===== src/rtl/param_shift_engine.sv =====
// Multi-cycle shift engine: moves a WIDTH-bit register by Amt positions,
// at most STEP positions per clock, with Start/Busy/Done handshaking.
module param_shift_engine #(
    parameter int WIDTH = 8,
    parameter int STEP  = 2,
    parameter int AMT_W = 4
) (
    input  logic             CLK,
    input  logic             RST,
    input  logic             Load,
    input  logic [WIDTH-1:0] din,
    input  logic             Start,
    input  logic             Dir,
    input  logic [1:0]       Mode,
    input  logic [AMT_W-1:0] Amt,
    input  logic             SIn,
    output logic             Busy,
    output logic             Done,
    output logic [WIDTH-1:0] dout,
    output logic             SOut
);

    typedef enum logic [1:0] {IDLE, SHIFT, DONE} state_t;

    state_t           state;
    logic [WIDTH-1:0] shift_reg;
    logic [AMT_W-1:0] rem;
    logic             dir_reg;
    logic [1:0]       mode_reg;
    logic             busy_reg;
    logic             done_reg;
    logic             sout_reg;

    int               step_sz;
    logic [WIDTH:0]   step_res;

    // One step of s positions; returns {bit shifted out last, new value}.
    function automatic logic [WIDTH:0] step_shift(
        input logic [WIDTH-1:0] val,
        input int               s,
        input logic             dir,
        input logic [1:0]       mode,
        input logic             sin
    );
        logic [2*WIDTH-1:0] dbl;
        logic [WIDTH-1:0]   res;
        logic [WIDTH-1:0]   fill_mask;
        logic [WIDTH-1:0]   probe;
        dbl = {val, val};
        if (!dir) begin
            fill_mask = ~({WIDTH{1'b1}} << s);
            probe     = val >> (WIDTH - s);
            case (mode)
                2'b10: begin
                    dbl = dbl << s;
                    res = dbl[2*WIDTH-1:WIDTH];
                end
                2'b11:   res = (val << s) | (sin ? fill_mask : '0);
                default: res = val << s;
            endcase
        end else begin
            fill_mask = ~({WIDTH{1'b1}} >> s);
            probe     = val >> (s - 1);
            case (mode)
                2'b01:   res = $signed(val) >>> s;
                2'b10: begin
                    dbl = dbl >> s;
                    res = dbl[WIDTH-1:0];
                end
                2'b11:   res = (val >> s) | (sin ? fill_mask : '0);
                default: res = val >> s;
            endcase
        end
        return {probe[0], res};
    endfunction

    always_comb begin
        step_sz  = (int'(rem) < STEP) ? int'(rem) : STEP;
        step_res = step_shift(shift_reg, step_sz, dir_reg, mode_reg, SIn);
    end

    always_ff @(posedge CLK or posedge RST) begin
        if (RST) begin
            state     <= IDLE;
            shift_reg <= '0;
            rem       <= '0;
            dir_reg   <= 1'b0;
            mode_reg  <= 2'b00;
            busy_reg  <= 1'b0;
            done_reg  <= 1'b0;
            sout_reg  <= 1'b0;
        end else begin
            case (state)
                IDLE, DONE: begin
                    done_reg <= 1'b0;
                    if (Load) begin
                        shift_reg <= din;
                        state     <= IDLE;
                    end else if (Start && (Amt != '0)) begin
                        dir_reg  <= Dir;
                        mode_reg <= Mode;
                        rem      <= Amt;
                        busy_reg <= 1'b1;
                        state    <= SHIFT;
                    end else if (Start) begin
                        done_reg <= 1'b1;
                        state    <= DONE;
                    end else begin
                        state <= IDLE;
                    end
                end
                SHIFT: begin
                    shift_reg <= step_res[WIDTH-1:0];
                    sout_reg  <= step_res[WIDTH];
                    rem       <= rem - AMT_W'(step_sz);
                    // Final step: the result and Done land on the same edge.
                    if (rem == AMT_W'(step_sz)) begin
                        busy_reg <= 1'b0;
                        done_reg <= 1'b1;
                        state    <= DONE;
                    end
                end
                default: state <= IDLE;
            endcase
        end
    end

    assign Busy = busy_reg;
    assign Done = done_reg;
    assign dout = shift_reg;
    assign SOut = sout_reg;

endmodule

===== config.mk =====
export PLATFORM = asap7
export DESIGN_NAME = param_shift_engine
export DESIGN_NICKNAME = d
export VERILOG_FILES = /design/src/rtl/param_shift_engine.sv
export SDC_FILE = /design/constraint.sdc
export NUM_CORES = 1
export LEC_CHECK = 0
export BUFFER_PORTS_ARGS = -buffer_cell BUFx2_ASAP7_75t_R
export CAP_MARGIN = 20
export CORE_AREA = 1 1 8.5 8.7
export CORNER = TC
export CTS_BUF_LIST = BUFx16f_ASAP7_75t_R
export DETAILED_ROUTE_END_ITERATION = 16
export DIE_AREA = 0 0 9.5 9.7
export PLACE_DENSITY_LB_ADDON = 0.3
export SETUP_SLACK_MARGIN = 5.0
export SLEW_MARGIN = 15
export SYNTH_ARGS = -nofsm -noshare
export SYNTH_HDL_FRONTEND = slang
export SYNTH_SLANG_ARGS = --single-unit

===== constraint.sdc =====
# times in ps, capacitances in fF
create_clock -name CLK -period 280 [get_ports CLK]
set_clock_uncertainty 5 [all_clocks]
set_input_delay 56 -clock CLK [delete_from_list [all_inputs] [get_ports CLK]]
set_output_delay 56 -clock CLK [all_outputs]
set_load 10 [all_outputs]

==> key figures, run 1 <==
Min path
  – HP Class: in2reg

Die
  – Die height: roughly 9.7 µm
  – Core Region: 56.3 µm²
  – Die Width: 9.50 µm
  – Ports: 31
  – Initial Util: 38.4%
  – Die footprint: roughly 92 µm²
  – # rows: 28

Setup path
  – Crit end category: register
  – Critical Path RT: 294 ps
  – Delay of the slowest critical-path stage: just over 70 ps
  – Worst-path maximum fanout: 7
  – Cell family with most CP delay: flip-flops
  – Worst setup SP type: register
  – Kind of critical path: reg2reg
  – Bufs and invs on worst path: 1
  – CP Cell Sequence: AND3x2, BUFx3, OR4x1, OA211x2, AOI21x1, AO21x1
  – Crit path DAT: approximately 270 ps
  – Slowest-stage cell, CP: DFFASRHQNx1

Route
  – Routed len/inst: 1.74 µm
  – Routed vias: 1785
  – Initial DRC count: 29
  – DR pass1 iterations: 4
  – DRT antenna net count: 0
  – M3 wire len: around 240 µm
  – WL M2: 188 µm
  – Vias per cell: between 6 and 7
  – Total Routed Length: 485 µm
  – M4 wire length: 39 µm
  – DRC viols: 0

STA
  – Rel. slew slack: between 40% and 50%
  – Fin. Hold Viols: 0
  – F_max: 3860 MHz
  – Worst Tran Pin Value: approximately 170 ps
  – Final setup violation count: 0
  – RSZ-0062 raised after global routing: false
  – Final min period: ~260 ps
  – Tcrit/Tclk final: 92.5%
  – Slew Viols, Final: 0
  – Post-Route Hold Slack: 36.9 ps
  – Setup TNS: 0 ps

CTS
  – Clock Path Buffers: 2
  – Clk slew on worst S/H paths: about 11 ps
  – Clk Latency, worst-skew pair: approximately 37 ps
  – Post-cts resize count: 0
  – Inserted Clock Buffers: 3
  – CTS tree: built
  – Hold buffer count at CTS: 0
  – Post-CTS Setup Bufs: 0
  – CTS Root Cell: BUFx16f
  – Clock Sinks: 20
  – CTS H-Tree Depth: 1

Power and ir drop
  – VDD IR max: around 6200 µV
  – Power per cell area: 30900 nW/µm²
  – Leakage: 18.7 nW

Finish
  – Fin nets: 243
  – Proportion of layout cells with a drive suffix above 1: between 30% and 40%
  – Largest register FFs: 8
  – Layout fillers: 300
  – Area growth syn-to-layout: 25.9%
  – N_diodes: 0

Placement
  – Post-DP HPWL: 383 µm
  – RePlAce Congestion: 0.534
  – PortBufs: 30

Logic synthesis
  – Synthesis Warnings: 1
  – Yosys reg bits: 20
  – Distinct cells, synth: 29
  – Mapped cell area: 21.7 µm²
  – Syn_area_per_cell: 0.129 µm²
  – Seq/Total Area, Yosys: about a third
  – Synth Instances: ~170

Global routing
  – Total global routing track utilization: 6.58%
  – Largest net degree at the start of global routing: 21
  – Global-route wire length before repair: 779 µm
  – Vias in the first global route: around 1700
  – GR Overflow Total: 0

Run status
  – Run status: finished clean

Run
  – Maximum capacitance violations: 0
final cells by class:
| class | count | area, µm² | share of cell area (%) |
|---|---|---|---|
| Clock buffer | 3 | 0.962 | 3.53 |
| Sequential cell | 20 | 7.58 | 27.8 |
| Inverter | 22 | 0.977 | 3.58 |
| Tie cell | 20 | 0.875 | 3.21 |
| Timing Repair Buffer | 40 | 3.06 | 11.2 |
| Tap cell | 56 | 1.63 | 5.99 |
| Clock inverter | 1 | 0.0729 | 0.267 |
| Multi-Input combinational cell | 116 | 12.1 | 44.4 |
cell families after synthesis:
kind of cell / after synthesis / synth area share [%]
AO/OA/AOI/OAI: 61 / 32.1
flip-flops: 20 / 35.0
other: 1 / 0.202
buffers and inverters: 31 / 8.89
AND/OR/NAND/NOR: 55 / 23.8
worst paths after layout:
kind,from,to,slack [ps],cells past startpoint
hold / removal,Amt[0],rem[0],37,2
setup reg to reg,rem[3],dout[6],21,6
hold reg to reg,Busy,Busy,53,1
setup / recovery,rem[3],dout[6],21,6
min in group asynchronous,RST,Done,54,2
max in group asynchronous,RST,dout[0],184,2
through the flow:
step / util (%) / instances / setup slack, ps / cell area [µm²] / power, mW
after floorplan: - / 187 / 22.5 / 22.5 / 0.666
after global placement: 46.6 / 274 / 23.6 / 26.2 / 0.731
after detailed placement: 46.6 / 274 / 21.6 / 26.2 / 0.732
after CTS: 48.4 / 278 / 22.3 / 27.3 / 0.844
after global routing: 48.4 / 278 / 13.5 / 27.3 / 0.874
final: 48.4 / 278 / 20.9 / 27.3 / 0.843
Yosys cell counts:
master	count	area, µm²
OAI21x1	4	0.467
TIEHIx1	1	0.0437
OR4x1	6	0.612
BUFx3	2	0.175
AND4x2	1	0.117
AND3x1	8	0.700
OA211x2	10	1.17
BUFx6f	3	0.437
NAND2x1	15	1.31
OR3x1	8	0.700
NOR2x1	1	0.0875
INVx2	1	0.0583
AOI21x1	3	0.350
AND2x2	12	1.05
AOI211x1	1	0.175
AO32x1	7	0.816
BUFx4f	1	0.117
AO222x2	4	0.700
OA21x2	14	1.43
BUFx2	3	0.219
AO21x1	12	1.05
AOI22x1	1	0.146
AND3x2	1	0.102
DFFASRHQNx1	20	7.58
NOR3x1	1	0.160
INVx1	21	0.919
AO22x1	5	0.656
NAND3x1	1	0.160
AND2x4	1	0.146
routing by layer:
layer	share of wire (%)	GRT usage [%]	vias up
M1	-	-	696
M2	39	14.5	980
M3	50	13.5	94
M4	8.0	2.30	15
M5	2.7	1.62	0
M6	0	0	0
M7	0	0	-
report_power, final:
part | internal, mW | total, mW | switching [mW] | leakage, nW
Clock | 0.0757 | 0.112 | 0.0359 | 1.61
Combinational | 0.239 | 0.533 | 0.295 | 13.5
Sequential | 0.145 | 0.198 | 0.0535 | 3.51
placed cells by master (no fill, tap or decap), drive strengths merged:
master	instances
AO32	7
OA211	10
OR4	6
INV	23
OR3	8
AND4	1
TIEHI	20
AO22	5
DFFASRHQN	20
OAI21	4
BUF	43
AOI22	1
NAND2	15
AND2	13
AO222	4
AND3	9
AOI21	3
AO21	12
OA21	14
NOR2	1
NOR3	1
AOI211	1
NAND3	1
Note: power is estimated with default switching activity, not from simulation.
==> run 2: changes to the inputs <==
- ABC_AREA: not set -> 0
- CORE_AREA: 1 1 8.5 8.7 -> 1.2 1.2 8.7 8.9
- DIE_AREA: 0 0 9.5 9.7 -> 0 0 9.9 10.1
==> run 2 against run 1 <==
Net effect:
- routed wire length grew 3.9%
- worst setup slack lost 10 ps
- final cell count shrank 0.72%
- flip-flop and latch count is the same
- via count grew 3.3%
- sequential power is essentially flat
- design area grew 0.16%
- register-to-register slack lost 10 ps
- die area grew 8.5%
- hold slack lost 1.1 ps
- highest routed layer unchanged
- power grew 0.78%
- largest power group unchanged
- largest cell class unchanged
- non-clock buffer count is the same
==> key figures, run 2 (synthesized netlist as in run 1, its figures left out) <==
Run status
  – Run status: finished clean (unchanged)

Setup path
  – Kind of critical path: reg2reg (unchanged)
  – Worst setup SP type: register (unchanged)
  – Crit path DAT: 284 ps (was 274 ps)
  – Worst-path maximum fanout: 11 (was 7)
  – FF-to-FF path depth: 6 (unchanged)
  – Critical Path RT: 295 ps (was 294 ps)
  – Crit end category: register (unchanged)

Finish
  – Largest register FFs: 8 (unchanged)
  – Most common cell after layout, fill and taps aside: BUFx2 (unchanged)
  – Post-route insts no fill: 276 (was 278)
  – Commonest cells after routing, fill and taps aside: BUFx2, INVx1, DFFASRHQNx1, TIEHIx1, NAND2x1 (unchanged)
  – Fin nets: 243 (unchanged)
  – N_diodes: 0 (unchanged)
  – Area growth syn-to-layout: 26.1% (was 25.9%)
  – Proportion of layout cells with a drive suffix above 1: 39.6% (unchanged)
  – Fin area: 27.3 µm² (about the same)

Global routing
  – GR Overflow Total: 0 (unchanged)
  – Total global routing track utilization: 6.32% (was 6.58%)
  – Vias in the first global route: 1727 (was 1749)
  – Global-route wire length before repair: 814 µm (was 779 µm)
  – GRT M3 Usage: 12.6% (was 13.5%)
  – Grt M2 use: 14.3% (was 14.5%)
  – M4 Resource Use GR: 2.10% (was 2.30%)
  – GR peak layer: M2 (unchanged)
  – Largest net degree at the start of global routing: 21 (unchanged)

STA
  – Tcrit/Tclk final: 96.1% (was 92.5%)
  – Final min period: 269 ps (was 259 ps)
  – Setup TNS: 0 ps (unchanged)
  – Worst Tran Pin Value: 173 ps (was 172 ps)
  – RSZ-0062 raised after global routing: false (unchanged)
  – Post-Route Hold Slack: 35.8 ps (was 36.9 ps)
  – Slew Viols, Final: 0 (unchanged)
  – Fin. Hold Viols: 0 (unchanged)
  – F_max: 3720 MHz (was 3860 MHz)
  – Rel. slew slack: 46.0% (was 46.3%)
  – Final setup violation count: 0 (unchanged)
  – Setup ws final: 10.8 ps (was 20.9 ps)

Die
  – Die footprint: 100 µm² (was 92.2 µm²)
  – # rows: 27 (was 28)
  – Die Width: 9.90 µm (was 9.50 µm)
  – Ports: 31 (unchanged)
  – Core Region: 54.3 µm² (was 56.3 µm²)
  – Die height: 10.1 µm (was 9.70 µm)
  – Initial Util: 39.9% (was 38.4%)

Placement
  – Post-DP HPWL: 389 µm (was 383 µm)
  – PortBufs: 30 (unchanged)
  – Cell Count Post-Placement: 272 (was 274)
  – Placed Area: 26.2 µm² (about the same)
  – Post-place setup slack: 13.1 ps (was 21.6 ps)
  – RePlAce Congestion: 0.570 (was 0.534)

Power and ir drop
  – VDD IR max: 5630 µV (was 6170 µV)
  – Power per cell area: 31100 nW/µm² (was 30900 nW/µm²)
  – Leakage: 18.7 nW (about the same)

CTS
  – Clock Sinks: 20 (unchanged)
  – CTS Root Cell: BUFx16f (unchanged)
  – CTS H-Tree Depth: 1 (unchanged)
  – Clk slew on worst S/H paths: 11 ps (about the same)
  – Inserted Clock Buffers: 3 (unchanged)
  – CTS tree: built (unchanged)
  – Clk Latency, worst-skew pair: 37 ps (about the same)
  – Clock Path Buffers: 2 (unchanged)
  – Post-CTS Setup Bufs: 0 (unchanged)

Route
  – Initial DRC count: 18 (was 29)
  – Routed len/inst: 1.83 µm (was 1.74 µm)
  – DRT antenna net count: 0 (unchanged)
  – Routed vias: 1844 (was 1785)
  – Vias per cell: 6.68 (was 6.42)
  – DRC viols: 0 (unchanged)
  – DR pass1 iterations: 4 (unchanged)
  – Total Routed Length: 504 µm (was 485 µm)

Run
  – Maximum capacitance violations: 0 (unchanged)

Min path
  – HP Class: in2reg (unchanged)
  – Hold depth: 2 (unchanged)
run 2: cell types whose count changed in the layout (fill, tap and decap cells not counted):
cell,delta
AND3x4,+1
AND3x2,-1
run 2: critical path: stages (launching register included):
cell	delay [ps]
DFFASRHQNx1	76
AND3x4	46
AND2x2	27
OA21x2	34
BUFx3	27
NAND2x1	11
OA21x2	24
run 2: where the power goes:
group	total, mW	switching [mW]	internal (mW)	leakage (nW)
combinational	0.537	0.297	0.240	13.6
clock	0.112	0.0365	0.0756	1.61
sequential	0.200	0.0554	0.145	3.51
total	0.849	0.389	0.461	18.7
run 2: per-stage QoR:
stage                     utilization [%]  power [mW]
after floorplan                         -       0.666
after global placement               48.2       0.733
after detailed placement             48.2       0.734
after CTS                            50.1       0.846
after global routing                 50.3       0.878
final                                50.3       0.849
run 2: final timing paths:
path,startpoint,endpoint,slack [ps]
worst min register to register,SOut,SOut,53
min in group asynchronous,RST,Done,54
worst max register to register,rem[3],dout[3],11
max in group asynchronous,RST,dout[0],184
worst min-delay path,Amt[0],rem[0],36
worst max-delay path,rem[3],dout[3],11
run 2: repair_timing:
| item | in CTS | in global routing |
|---|---|---|
| setup endpoints to repair | 0 | 1 |
| hold buffers | 0 | 0 |
| gates resized for setup | 0 | 1 |
run 2: area by class of cell:
type                       count  area (µm²)
multi-input combinational    116        12.2
fill                         322        27.0
tie                           20       0.875
clock buffer                   3       0.962
sequential                    20        7.58
inverter                      22       0.977
timing repair buffer          40        3.06
clock inverter                 1      0.0729
tap                           54        1.57
run 2: per-layer routing:
layer / wire length (µm) / vias up / part of all wire (%)
M7: 0 / - / 0
M6: 0 / 0 / 0
M5: 12 / 0 / 2.4
M4: 47 / 14 / 9.3
M3: 244 / 127 / 48
M2: 200 / 1007 / 40
M1: - / 696 / -
==> run 3: changes to the inputs <==
- REMOVE_ABC_BUFFERS: not set -> 1
- clock period: 280 -> 233 ps (I/O delays scaled with it)
==> run 3 against run 2 <==
Net effect:
- the flow now finishes with violations (setup timing)
- sequential share of layout area fell by 2.9 points
- non-clock buffer count increased by 31
- clock power rose by 19%
- register-to-register slack got worse by 26 ps
- power up 38%
- flip-flop and latch count unchanged
- worst setup slack lost 26 ps
- combinational power is 53% higher
- global-route usage up 0.41 points
==> key figures, run 3 (synthesized netlist as in run 1, its figures left out) <==
CTS
  – Clk slew on worst S/H paths: 11 ps (about the same)
  – CTS H-Tree Depth: 1 (unchanged)
  – CTS tree: built (unchanged)
  – Inserted Clock Buffers: 3 (unchanged)
  – CTS Root Cell: BUFx16f (unchanged)
  – Clock Sinks: 20 (unchanged)
  – Clock Path Buffers: 2 (unchanged)
  – Clk Latency, worst-skew pair: 37 ps (about the same)

Finish
  – Area growth syn-to-layout: 40.9% (was 26.1%)
  – Layout fillers: 288 (was 322)
  – Proportion of layout cells with a drive suffix above 1: 48.6% (was 39.6%)
  – Post-route insts no fill: 307 (was 276)
  – N_diodes: 0 (unchanged)
  – Largest register FFs: 8 (unchanged)
  – Fin nets: 274 (was 243)
  – Commonest cells after routing, fill and taps aside: BUFx3, BUFx2, DFFASRHQNx1, TIEHIx1, INVx1 (was BUFx2, INVx1, DFFASRHQNx1, TIEHIx1, NAND2x1)
  – Final core occ: 56.1% (was 50.3%)
  – Most common cell after layout, fill and taps aside: BUFx3 (was BUFx2)

Setup path
  – Kind of critical path: reg2reg (unchanged)
  – Crit end category: register (unchanged)
  – Crit path DAT: 262 ps (was 284 ps)
  – Critical Path RT: 247 ps (was 295 ps)
  – Worst setup SP type: register (unchanged)
  – Worst-path maximum fanout: 6 (was 11)
  – Crit path launch: rem[3] (unchanged)
  – R2R Path Start: rem[3] (unchanged)

Die
  – Die Width: 9.90 µm (unchanged)
  – Die footprint: 100 µm² (unchanged)
  – Initial Util: 39.9% (unchanged)
  – Core Region: 54.3 µm² (unchanged)
  – # rows: 27 (unchanged)
  – Die height: 10.1 µm (unchanged)
  – Ports: 31 (unchanged)

Power and ir drop
  – VDD IR max: 7520 µV (was 5630 µV)
  – Leakage: 23.4 nW (was 18.7 nW)
  – Comb power frac: 69.9% (was 63.3%)
  – Internal Pwr Total: 673 µW (was 461 µW)
  – Power per cell area: 38400 nW/µm² (was 31100 nW/µm²)
  – Clock power frac: 11.3% (was 13.2%)
  – NetSw: 500 µW (was 389 µW)
  – Seq pwr share: 18.8% (was 23.5%)
  – Switching Share: 42.6% (was 45.8%)

Placement
  – RePlAce Congestion: 0.539 (was 0.570)
  – PortBufs: 30 (unchanged)
  – Post-place setup slack: -18.3 ps (was 13.1 ps)
  – Cell Count Post-Placement: 297 (was 272)
  – Post-DP HPWL: 421 µm (was 389 µm)

STA
  – Rel. slew slack: 71.3% (was 46.0%)
  – Setup TNS: -93.1 ps (was 0 ps)
  – Final min period: 248 ps (was 269 ps)
  – Tcrit/Tclk final: 106% (was 96.1%)
  – Slew Viols, Final: 0 (unchanged)
  – Final setup violation count: 8 (was 0)
  – Setup ws final: -15.1 ps (was 10.8 ps)
  – RSZ-0062 raised after global routing: true (was false)
  – Worst Tran Pin Value: 91.7 ps (was 173 ps)
  – F_max: 4030 MHz (was 3720 MHz)
  – Fin. Hold Viols: 0 (unchanged)

Route
  – DRT antenna net count: 0 (unchanged)
  – Routed vias: 1984 (was 1844)
  – M4 wire length: 42 µm (was 47 µm)
  – Max layer used: M5 (unchanged)
  – M3 wire len: 268 µm (was 244 µm)
  – Initial DRC count: 34 (was 18)
  – Total Routed Length: 539 µm (was 504 µm)
  – Routed len/inst: 1.76 µm (was 1.83 µm)
  – Vias per cell: 6.46 (was 6.68)
  – DR pass1 iterations: 4 (unchanged)
  – WL M2: 210 µm (was 200 µm)
  – DRC viols: 0 (unchanged)

Global routing
  – Total global routing track utilization: 6.74% (was 6.32%)
  – Global-route wire length before repair: 868 µm (was 814 µm)
  – Largest net degree at the start of global routing: 12 (was 21)
  – Vias in the first global route: 1925 (was 1727)
  – GR Overflow Total: 0 (unchanged)

Run status
  – Violations in the final reports: setup timing
  – Run status: complete, but fails checks (was finished clean)

Min path
  – HP Class: in2async (was in2reg)

Run
  – Maximum capacitance violations: 0 (unchanged)
run 3: changes by cell type in the layout (fill, tap and decap cells not counted), sizes merged:
cell,previous run,this run
BUF,43,74
run 3: area by class of cell:
type,count,area [µm²],share of cell area (%)
Inverter,22,1.04,3.39
Sequential cell,20,7.58,24.9
Timing Repair Buffer,71,6.24,20.5
Multi-Input combinational cell,116,12.2,39.9
Tie cell,20,0.875,2.87
Tap cell,54,1.57,5.16
Clock buffer,3,0.962,3.15
Clock inverter,1,0.0583,0.191
run 3: final timing paths:
path	end	slack, ps	cells after the start
min in group CLK	rem[0]	27	2
max in group asynchronous	mode_reg[0]	132	3
setup reg to reg	dout[1]	-15	6
hold / removal	state[1]	24	2
setup / recovery	dout[1]	-15	6
hold reg to reg	SOut	52	1
run 3: metal layers:
layer | GRT usage (%) | up-vias
M1 | - | 758
M2 | 14.8 | 1095
M3 | 14.3 | 108
M4 | 1.69 | 23
M5 | 1.88 | 0
M6 | 0 | 0
M7 | 0 | -
run 3: what timing repair did:
item,CTS,global route
hold buffers,0,0
setup buffers,3,3
pin swaps,7,6
cloned,1,0
endpoints found under the hold margin,0,0
resized for setup,8,10
endpoints found under the setup margin,13,15
run 3: power by group through the flow:
stage / sequential (mW) / clock (mW) / combinational [mW]
floorplan: 0.237 / 0 / 0.521
global placement: 0.225 / 0 / 0.754
detailed placement: 0.225 / 0 / 0.757
CTS: 0.220 / 0.133 / 0.793
global route: 0.225 / 0.136 / 0.848
finish: 0.221 / 0.133 / 0.819
run 3: critical path: stages, from the launching register on:
cell and delay [ps]:
DFFASRHQNx1 66, AND3x2 43, BUFx6f 23, AND3x1 28, OA21x2 24, OR4x1 16
AND3x1 24
run 3: through the flow:
step / hold WS, ps / total power [mW] / area, µm²
6_report: 24.5 / 1.17 / 30.5
3_3_place_gp: 52.5 / 0.979 / 28.5
4_1_cts: 25.0 / 1.14 / 30.1
2_1_floorplan: 47.9 / 0.758 / 21.5
5_1_grt: 27.0 / 1.21 / 30.5
3_5_place_dp: 52.3 / 0.982 / 28.5
